[config.mk]
export PLATFORM = asap7
export DESIGN_NAME = frame_buf_arb_flat
export DESIGN_NICKNAME = d
export VERILOG_FILES = /design/src/rtl/frame_buf_arb_if.sv /design/src/rtl/frame_buf_arb.sv /design/src/flat_wrapper.sv
export SDC_FILE = /design/constraint.sdc
export NUM_CORES = 1
export LEC_CHECK = 0
export BUFFER_PORTS_ARGS = -buffer_cell BUFx4_ASAP7_75t_R
export CAP_MARGIN = 0
export CORE_ASPECT_RATIO = 2
export CORE_MARGIN = 1.5
export CORE_UTILIZATION = 46
export CORNER = TC
export DETAILED_ROUTE_END_ITERATION = 12
export HOLD_SLACK_MARGIN = 15.0
export PLACE_DENSITY = 0.91
export SKIP_LAST_GASP = 1
export SLEW_MARGIN = 20
export SYNTH_ARGS = -nofsm -noshare
export SYNTH_HDL_FRONTEND = slang
export SYNTH_SLANG_ARGS = --single-unit
[constraint.sdc]
# times in ps, capacitances in fF
create_clock -name clk -period 475 [get_ports clk]
set_input_delay 71.25 -clock clk [delete_from_list [all_inputs] [get_ports clk]]
set_output_delay 71.25 -clock clk [all_outputs]
set_load 2 [all_outputs]
[src/rtl/frame_buf_arb_if.sv]
// Bus bundle for frame_buf_arb: writer port, reader port, memory port and owner status.
// The arbiter connects through the slave modport; the environment uses master.
interface frame_buf_arb_if #(
    parameter int DATA_WIDTH = 32,
    parameter int ADDR_WIDTH = 29
);
    // Writer port
    logic                  wr_req;
    logic [ADDR_WIDTH-1:0] wr_addr_in;
    logic [DATA_WIDTH-1:0] wr_data_in;
    logic                  wr_ack;

    // Reader port
    logic                  rd_req;
    logic [ADDR_WIDTH-1:0] rd_addr_in;
    logic                  rd_ack;
    logic [DATA_WIDTH-1:0] rd_data_out;
    logic                  rd_err;

    // Memory port (strobes active-low)
    logic                  mem_wr_en_l;
    logic                  mem_rd_en_l;
    logic [ADDR_WIDTH-1:0] mem_wr_addr;
    logic [ADDR_WIDTH-1:0] mem_rd_addr;
    logic [DATA_WIDTH-1:0] mem_wr_data;
    logic                  mem_wr_rdy;
    logic                  mem_rd_data_valid;
    logic [DATA_WIDTH-1:0] mem_rd_data;

    // Current arbiter state
    logic [1:0]            owner;

    modport slave (
        input  wr_req, wr_addr_in, wr_data_in,
        input  rd_req, rd_addr_in,
        input  mem_wr_rdy, mem_rd_data_valid, mem_rd_data,
        output wr_ack, rd_ack, rd_data_out, rd_err,
        output mem_wr_en_l, mem_rd_en_l, mem_wr_addr, mem_rd_addr, mem_wr_data,
        output owner
    );

    modport master (
        output wr_req, wr_addr_in, wr_data_in,
        output rd_req, rd_addr_in,
        output mem_wr_rdy, mem_rd_data_valid, mem_rd_data,
        input  wr_ack, rd_ack, rd_data_out, rd_err,
        input  mem_wr_en_l, mem_rd_en_l, mem_wr_addr, mem_rd_addr, mem_wr_data,
        input  owner
    );
endinterface

[src/rtl/frame_buf_arb.sv]
// Two-port (writer/reader) arbiter in front of a single-ported frame memory.
// Writes stream one word per cycle while granted; reads are strobe-then-wait with
// a timeout. Bursts are capped at BURST_LEN words when the other port is waiting.
module frame_buf_arb #(
    parameter int DATA_WIDTH = 32,
    parameter int ADDR_WIDTH = 29,
    parameter int BURST_LEN  = 16,
    parameter int RD_TIMEOUT = 8
) (
    input  logic              clk,
    input  logic              reset,
    frame_buf_arb_if.slave    bus
);
    localparam int BW = $clog2(BURST_LEN + 1);
    localparam int TW = $clog2(RD_TIMEOUT + 1);

    localparam logic [BW-1:0] BURST_MAX = BW'(BURST_LEN);
    localparam logic [TW-1:0] TMO_LAST  = TW'(RD_TIMEOUT - 1);

    localparam logic [1:0] S_IDLE    = 2'd0;
    localparam logic [1:0] S_WRITE   = 2'd1;
    localparam logic [1:0] S_READ    = 2'd2;
    localparam logic [1:0] S_RD_WAIT = 2'd3;

    localparam logic GRANT_WR = 1'b0;
    localparam logic GRANT_RD = 1'b1;

    logic [1:0]            state_q, state_d;
    logic [BW-1:0]         burst_q, burst_d;
    logic [TW-1:0]         tmo_q, tmo_d;
    logic                  last_grant_q, last_grant_d;
    logic                  rd_drop_q, rd_drop_d;
    logic                  rd_ack_q, rd_ack_d;
    logic                  rd_err_q, rd_err_d;
    logic [DATA_WIDTH-1:0] rd_data_q, rd_data_d;

    logic                  wr_accept;
    logic                  rd_live;
    logic [BW-1:0]         burst_inc;

    // A word is taken whenever the write strobe is low, the writer still wants it
    // and the memory is ready.
    assign wr_accept = (state_q == S_WRITE) && bus.wr_req && bus.mem_wr_rdy;

    // The reader is still waiting on this transaction (never dropped rd_req).
    assign rd_live   = !rd_drop_q && bus.rd_req;

    // Burst count saturates at BURST_LEN so it can never wrap.
    assign burst_inc = (burst_q == BURST_MAX) ? burst_q : burst_q + BW'(1);

    // Memory strobes decode straight from the state, so at most one is ever low.
    assign bus.mem_wr_en_l = (state_q != S_WRITE);
    assign bus.mem_rd_en_l = (state_q != S_READ);
    assign bus.mem_wr_addr = (state_q == S_WRITE) ? bus.wr_addr_in : '0;
    assign bus.mem_wr_data = (state_q == S_WRITE) ? bus.wr_data_in : '0;
    assign bus.mem_rd_addr = (state_q == S_READ)  ? bus.rd_addr_in : '0;

    assign bus.wr_ack      = wr_accept;
    assign bus.rd_ack      = rd_ack_q;
    assign bus.rd_err      = rd_err_q;
    assign bus.rd_data_out = rd_data_q;
    assign bus.owner       = state_q;

    // Next-state and datapath decisions for the arbiter FSM.
    always_comb begin
        state_d      = state_q;
        burst_d      = burst_q;
        tmo_d        = tmo_q;
        last_grant_d = last_grant_q;
        rd_drop_d    = rd_drop_q;
        rd_ack_d     = 1'b0;
        rd_err_d     = 1'b0;
        rd_data_d    = rd_data_q;

        case (state_q)
            S_IDLE: begin
                if (rd_ack_q) begin
                    // Cycle in which rd_ack is presented: the read burst may carry
                    // on (count kept) if the reader immediately re-requests, unless
                    // the writer is waiting and the read burst is used up.
                    if (bus.rd_req && (!bus.wr_req || burst_q != BURST_MAX)) begin
                        state_d = S_READ;
                    end else if (bus.wr_req && burst_q == BURST_MAX) begin
                        state_d = S_WRITE;
                        burst_d = '0;
                    end
                end else if (bus.wr_req && (!bus.rd_req || last_grant_q == GRANT_RD)) begin
                    state_d = S_WRITE;
                    burst_d = '0;
                end else if (bus.rd_req) begin
                    state_d = S_READ;
                    burst_d = '0;
                end
            end

            S_WRITE: begin
                last_grant_d = GRANT_WR;
                if (!bus.wr_req) begin
                    state_d = S_IDLE;
                end else if (wr_accept) begin
                    burst_d = burst_inc;
                    if (burst_inc == BURST_MAX && bus.rd_req) begin
                        state_d = S_READ;
                        burst_d = '0;
                    end
                end
            end

            S_READ: begin
                // One-cycle strobe, then wait for data with a fresh timeout.
                last_grant_d = GRANT_RD;
                tmo_d        = '0;
                rd_drop_d    = !bus.rd_req;
                state_d      = S_RD_WAIT;
            end

            default: begin // S_RD_WAIT
                rd_drop_d = rd_drop_q | !bus.rd_req;
                if (bus.mem_rd_data_valid) begin
                    state_d = S_IDLE;
                    if (rd_live) begin
                        rd_data_d = bus.mem_rd_data;
                        rd_ack_d  = 1'b1;
                        burst_d   = burst_inc;
                    end
                end else if (tmo_q == TMO_LAST) begin
                    state_d      = S_IDLE;
                    rd_err_d     = rd_live;
                    last_grant_d = GRANT_RD;
                end else begin
                    tmo_d = tmo_q + TW'(1);
                end
            end
        endcase
    end

    // State registers with synchronous reset; reset abandons any transaction.
    always_ff @(posedge clk) begin
        if (reset) begin
            state_q      <= S_IDLE;
            burst_q      <= '0;
            tmo_q        <= '0;
            last_grant_q <= GRANT_RD;
            rd_drop_q    <= 1'b0;
            rd_ack_q     <= 1'b0;
            rd_err_q     <= 1'b0;
            rd_data_q    <= '0;
        end else begin
            state_q      <= state_d;
            burst_q      <= burst_d;
            tmo_q        <= tmo_d;
            last_grant_q <= last_grant_d;
            rd_drop_q    <= rd_drop_d;
            rd_ack_q     <= rd_ack_d;
            rd_err_q     <= rd_err_d;
            rd_data_q    <= rd_data_d;
        end
    end
endmodule

[src/flat_wrapper.sv]
// flat-port wrapper written by rule: the top's interface ports become plain ports
module frame_buf_arb_flat 
#(
    parameter int DATA_WIDTH = 32,
    parameter int ADDR_WIDTH = 29,
    parameter int BURST_LEN  = 16,
    parameter int RD_TIMEOUT = 8
)
  (clk, reset, bus_wr_req, bus_wr_addr_in, bus_wr_data_in, bus_rd_req, bus_rd_addr_in, bus_mem_wr_rdy, bus_mem_rd_data_valid, bus_mem_rd_data, bus_wr_ack, bus_rd_ack, bus_rd_data_out, bus_rd_err, bus_mem_wr_en_l, bus_mem_rd_en_l, bus_mem_wr_addr, bus_mem_rd_addr, bus_mem_wr_data, bus_owner);
  frame_buf_arb_if #(.DATA_WIDTH(DATA_WIDTH), .ADDR_WIDTH(ADDR_WIDTH)) bus_i ();
  input  logic clk;
  input  logic reset;
  input wire logic [$bits(bus_i.wr_req)-1:0] bus_wr_req;
  input wire logic [$bits(bus_i.wr_addr_in)-1:0] bus_wr_addr_in;
  input wire logic [$bits(bus_i.wr_data_in)-1:0] bus_wr_data_in;
  input wire logic [$bits(bus_i.rd_req)-1:0] bus_rd_req;
  input wire logic [$bits(bus_i.rd_addr_in)-1:0] bus_rd_addr_in;
  input wire logic [$bits(bus_i.mem_wr_rdy)-1:0] bus_mem_wr_rdy;
  input wire logic [$bits(bus_i.mem_rd_data_valid)-1:0] bus_mem_rd_data_valid;
  input wire logic [$bits(bus_i.mem_rd_data)-1:0] bus_mem_rd_data;
  output wire logic [$bits(bus_i.wr_ack)-1:0] bus_wr_ack;
  output wire logic [$bits(bus_i.rd_ack)-1:0] bus_rd_ack;
  output wire logic [$bits(bus_i.rd_data_out)-1:0] bus_rd_data_out;
  output wire logic [$bits(bus_i.rd_err)-1:0] bus_rd_err;
  output wire logic [$bits(bus_i.mem_wr_en_l)-1:0] bus_mem_wr_en_l;
  output wire logic [$bits(bus_i.mem_rd_en_l)-1:0] bus_mem_rd_en_l;
  output wire logic [$bits(bus_i.mem_wr_addr)-1:0] bus_mem_wr_addr;
  output wire logic [$bits(bus_i.mem_rd_addr)-1:0] bus_mem_rd_addr;
  output wire logic [$bits(bus_i.mem_wr_data)-1:0] bus_mem_wr_data;
  output wire logic [$bits(bus_i.owner)-1:0] bus_owner;
  assign bus_i.wr_req = bus_wr_req;
  assign bus_i.wr_addr_in = bus_wr_addr_in;
  assign bus_i.wr_data_in = bus_wr_data_in;
  assign bus_i.rd_req = bus_rd_req;
  assign bus_i.rd_addr_in = bus_rd_addr_in;
  assign bus_i.mem_wr_rdy = bus_mem_wr_rdy;
  assign bus_i.mem_rd_data_valid = bus_mem_rd_data_valid;
  assign bus_i.mem_rd_data = bus_mem_rd_data;
  assign bus_wr_ack = bus_i.wr_ack;
  assign bus_rd_ack = bus_i.rd_ack;
  assign bus_rd_data_out = bus_i.rd_data_out;
  assign bus_rd_err = bus_i.rd_err;
  assign bus_mem_wr_en_l = bus_i.mem_wr_en_l;
  assign bus_mem_rd_en_l = bus_i.mem_rd_en_l;
  assign bus_mem_wr_addr = bus_i.mem_wr_addr;
  assign bus_mem_rd_addr = bus_i.mem_rd_addr;
  assign bus_mem_wr_data = bus_i.mem_wr_data;
  assign bus_owner = bus_i.owner;
  frame_buf_arb #(.DATA_WIDTH(DATA_WIDTH), .ADDR_WIDTH(ADDR_WIDTH), .BURST_LEN(BURST_LEN), .RD_TIMEOUT(RD_TIMEOUT)) u_core (.clk(clk), .reset(reset), .bus(bus_i));
endmodule
==> metrics.txt <==
clock tree sinks=47; CTS Hold Buffers Added=0; crit path time final=roughly 370 ps; drt via density=between 6 and 7; clock-pin transition on the worst setup and hold timing paths=between 20 and 30 ps; Hold Slack=slightly below 40 ps; period utilization=about 78%; setup repair bufs after CTS=0; worst path arrival time=between 200 and 300 ps; Async SR Flop Fraction=0%; worst-path fanout max=65; Syn Inst Count=~370; Syn Area/Cell=approximately 0.12 sq um; TritonCTS Buffers=5; CP startpoint=u_core.bus.owner[0]; final hold viol count=0; Pre-antenna DRT Iters=4; Area contributors post-synth=DFFHQNx1, AND3x1, OA211x2, NAND2x1, INVx1; Site Rows=50; Net Switching=0.145 mW; sequential area share after synthesis=about a third; Worst Setup Start Kind=flip-flop; M4 Usage GRT=around 8.6%; max-slew violation count=0; WP data required=a little over 400 ps; DR DRC count=0; most common cell in the netlist=AND3x1; area growth from synthesis to layout=63.2%; GRT overflow=0; post-synth top area cell=DFFHQNx1; wirelength, routed=1560 microns; Iter 0 DRT Violations=140; setup TNS=0 ps; IO buf count=approximately 260; YS warnings=1; max-cap violation count=0; largest net degree at the start of global routing=73; Most used DFF post-synth=DFFHQNx1; Crit Path Class=reg -> out; Nets=730; Yosys top cell area share=31.8%; power per cell area=6120 mW/mm^2; htree depth=2; share of cells above drive strength 1=between 50% and 60%; Max Freq=~2.7 GHz; filler cell count=458; Setup-failing EPs final=0; flops & latches, synth=47; P_leak=a little under 80 nW; Top Usage Layer GRT=M3; DIE WIDTH=slightly below 10 microns; Syn Nets=approximately 500; Internal=between 0.2 and 0.3 mW; Die ar.=between 150 and 200 sq um; Sequential Power Share=a little under a third; Reg-to-Reg End=u_core.burst_q[2]; Post-Syn Area=43.1 sq um; Layout Skew=between 3 and 4 ps; GP Congestion=0.596; Total GRT Usage=11.0%; core area=~92 sq um; CTS Buffer Depth=2; CTS Root Cell=BUFx4; RSZ-0062 raised after global routing=no; antenna viol nets, final=0; TritonCTS clock tree=done; via count=between 4,000 and 5,000; Wirelength per Cell=between 2 and 2.5 microns; Tightest Pin Transition=around 210 ps; number of global-route vias before repair=approximately 4,400; Worst setup endpoint=bus_wr_ack; clock power share=between 10% and 20%; Comb pwr share=49.7%; Final HPWL DP=between 1000 and 1500 microns; Yosys cell types=36; CTS resizes=0; worst min path class=in -> reg; flop-to-flop setup slack=166 ps; Worst R2R Path Depth=6; clock latency on the worst-skew pair=58 ps; outcome=finished, final reports clean; Rel. slew slack=between 30% and 40%; diode count=0; Initial Utilization=46.9%; I/O pins=roughly 260; GRT M2 Usage=18.0%; commonest cells in the netlist=AND3x1, INVx1, DFFHQNx1, NAND2x1, OA211x2; M3 usage=22.5%; Setup crit end kind=output pin; Die Ht=16.7 microns; first-pass GRT wire length=about 2300 microns; peak supply drop=2990 uV; Sw Ratio=about a third; Reg2Reg Launch Point=u_core.bus.owner[0]
## through the flow
stage | setup WS (ps) | power (mW) | instance area, sq um | cells | utilization [%]
6_report | 105 | 0.430 | 70.3 | 703 | 76.5
5_1_grt | 89.7 | 0.443 | 70.3 | 703 | 76.5
4_1_cts | 101 | 0.431 | 70.3 | 703 | 76.5
3_5_place_dp | 163 | 0.352 | 69.2 | 695 | 75.3
3_3_place_gp | 171 | 0.349 | 69.2 | 695 | 75.3
2_1_floorplan | 207 | 0.265 | 43.1 | 371 | -
## power by group through the flow
stage,clock network [mW],registers (mW),logic (mW)
after floorplan,0,0.136,0.129
after global placement,0,0.138,0.211
after detailed placement,0,0.138,0.214
after CTS,0.0839,0.133,0.214
after global routing,0.0873,0.133,0.222
final,0.0833,0.133,0.214
## how the worst min path moves through the flow
stage                          startpoint                 to  slack (ps)  depth (start not counted)
after floorplan           u_core.tmo_q[3]    u_core.tmo_q[3]          66                          2
after global placement    u_core.tmo_q[3]    u_core.tmo_q[3]          68                          2
after detailed placement  u_core.tmo_q[3]    u_core.tmo_q[3]          69                          2
after CTS                           reset    u_core.tmo_q[0]          38                          2
after global routing                reset  u_core.burst_q[0]          38                          2
final                               reset  u_core.burst_q[4]          39                          2
## sequential cells by signal, indices dropped and copies added (netlist names)
name and count:
u_core.burst_q 5, u_core.bus.owner 2, u_core.bus.rd_ack 1, u_core.bus.rd_data_out 32, u_core.bus.rd_err 1, u_core.last_grant_q 1, u_core.rd_drop_q 1, u_core.tmo_q 4
## per-layer routing
metal  wire length, microns  up-vias
M7                        0        -
M6                        0        2
M5                      117        2
M4                      244      126
M3                      744      386
M2                      452     2160
M1                        -     1732
## cell type report
class | instances | area, sq um | share of cell area, %
inverter | 51 | 2.26 | 3.22
timing repair buffer | 260 | 26.7 | 37.9
sequential | 47 | 13.7 | 19.5
clock buffer | 8 | 1.12 | 1.60
multi-input combinational | 237 | 23.6 | 33.6
tap | 100 | 2.92 | 4.15
## placed cells by master, fill, tap and decap left out, types with 2 or more instances in the layout
master,count
AND2x2,6
AND3x1,94
AND5x1,2
AO21x1,7
AO221x1,2
AOI21x1,3
AOI221x1,2
BUFx10,4
BUFx3,2
BUFx4,261
DFFHQNx1,46
INVx1,49
INVx2,2
NAND2x1,38
NOR2x1,4
NOR3x1,2
OA211x2,35
OA21x2,4
OA221x2,2
OAI21x1,5
OAI22x1,3
OR2x2,3
OR3x1,10
OR4x1,4
OR4x2,2
## worst max-delay path: stages, from the launching register on
cell,delay [ps]
DFFHQNx1,61
INVx2,11
BUFx3,64
AND2x2,49
AND3x1,26
BUFx4,25
## cells by family (layout without fill, tap and decap cells)
group	count (synthesis)	in the layout	share of synthesized area, %
compound gates	64	64	18.1
xor+xnor	2	2	0.745
buf+inv	87	319	13.3
flops	47	47	31.8
simple gates	171	171	36.0
(Power assumes the default switching activity.)
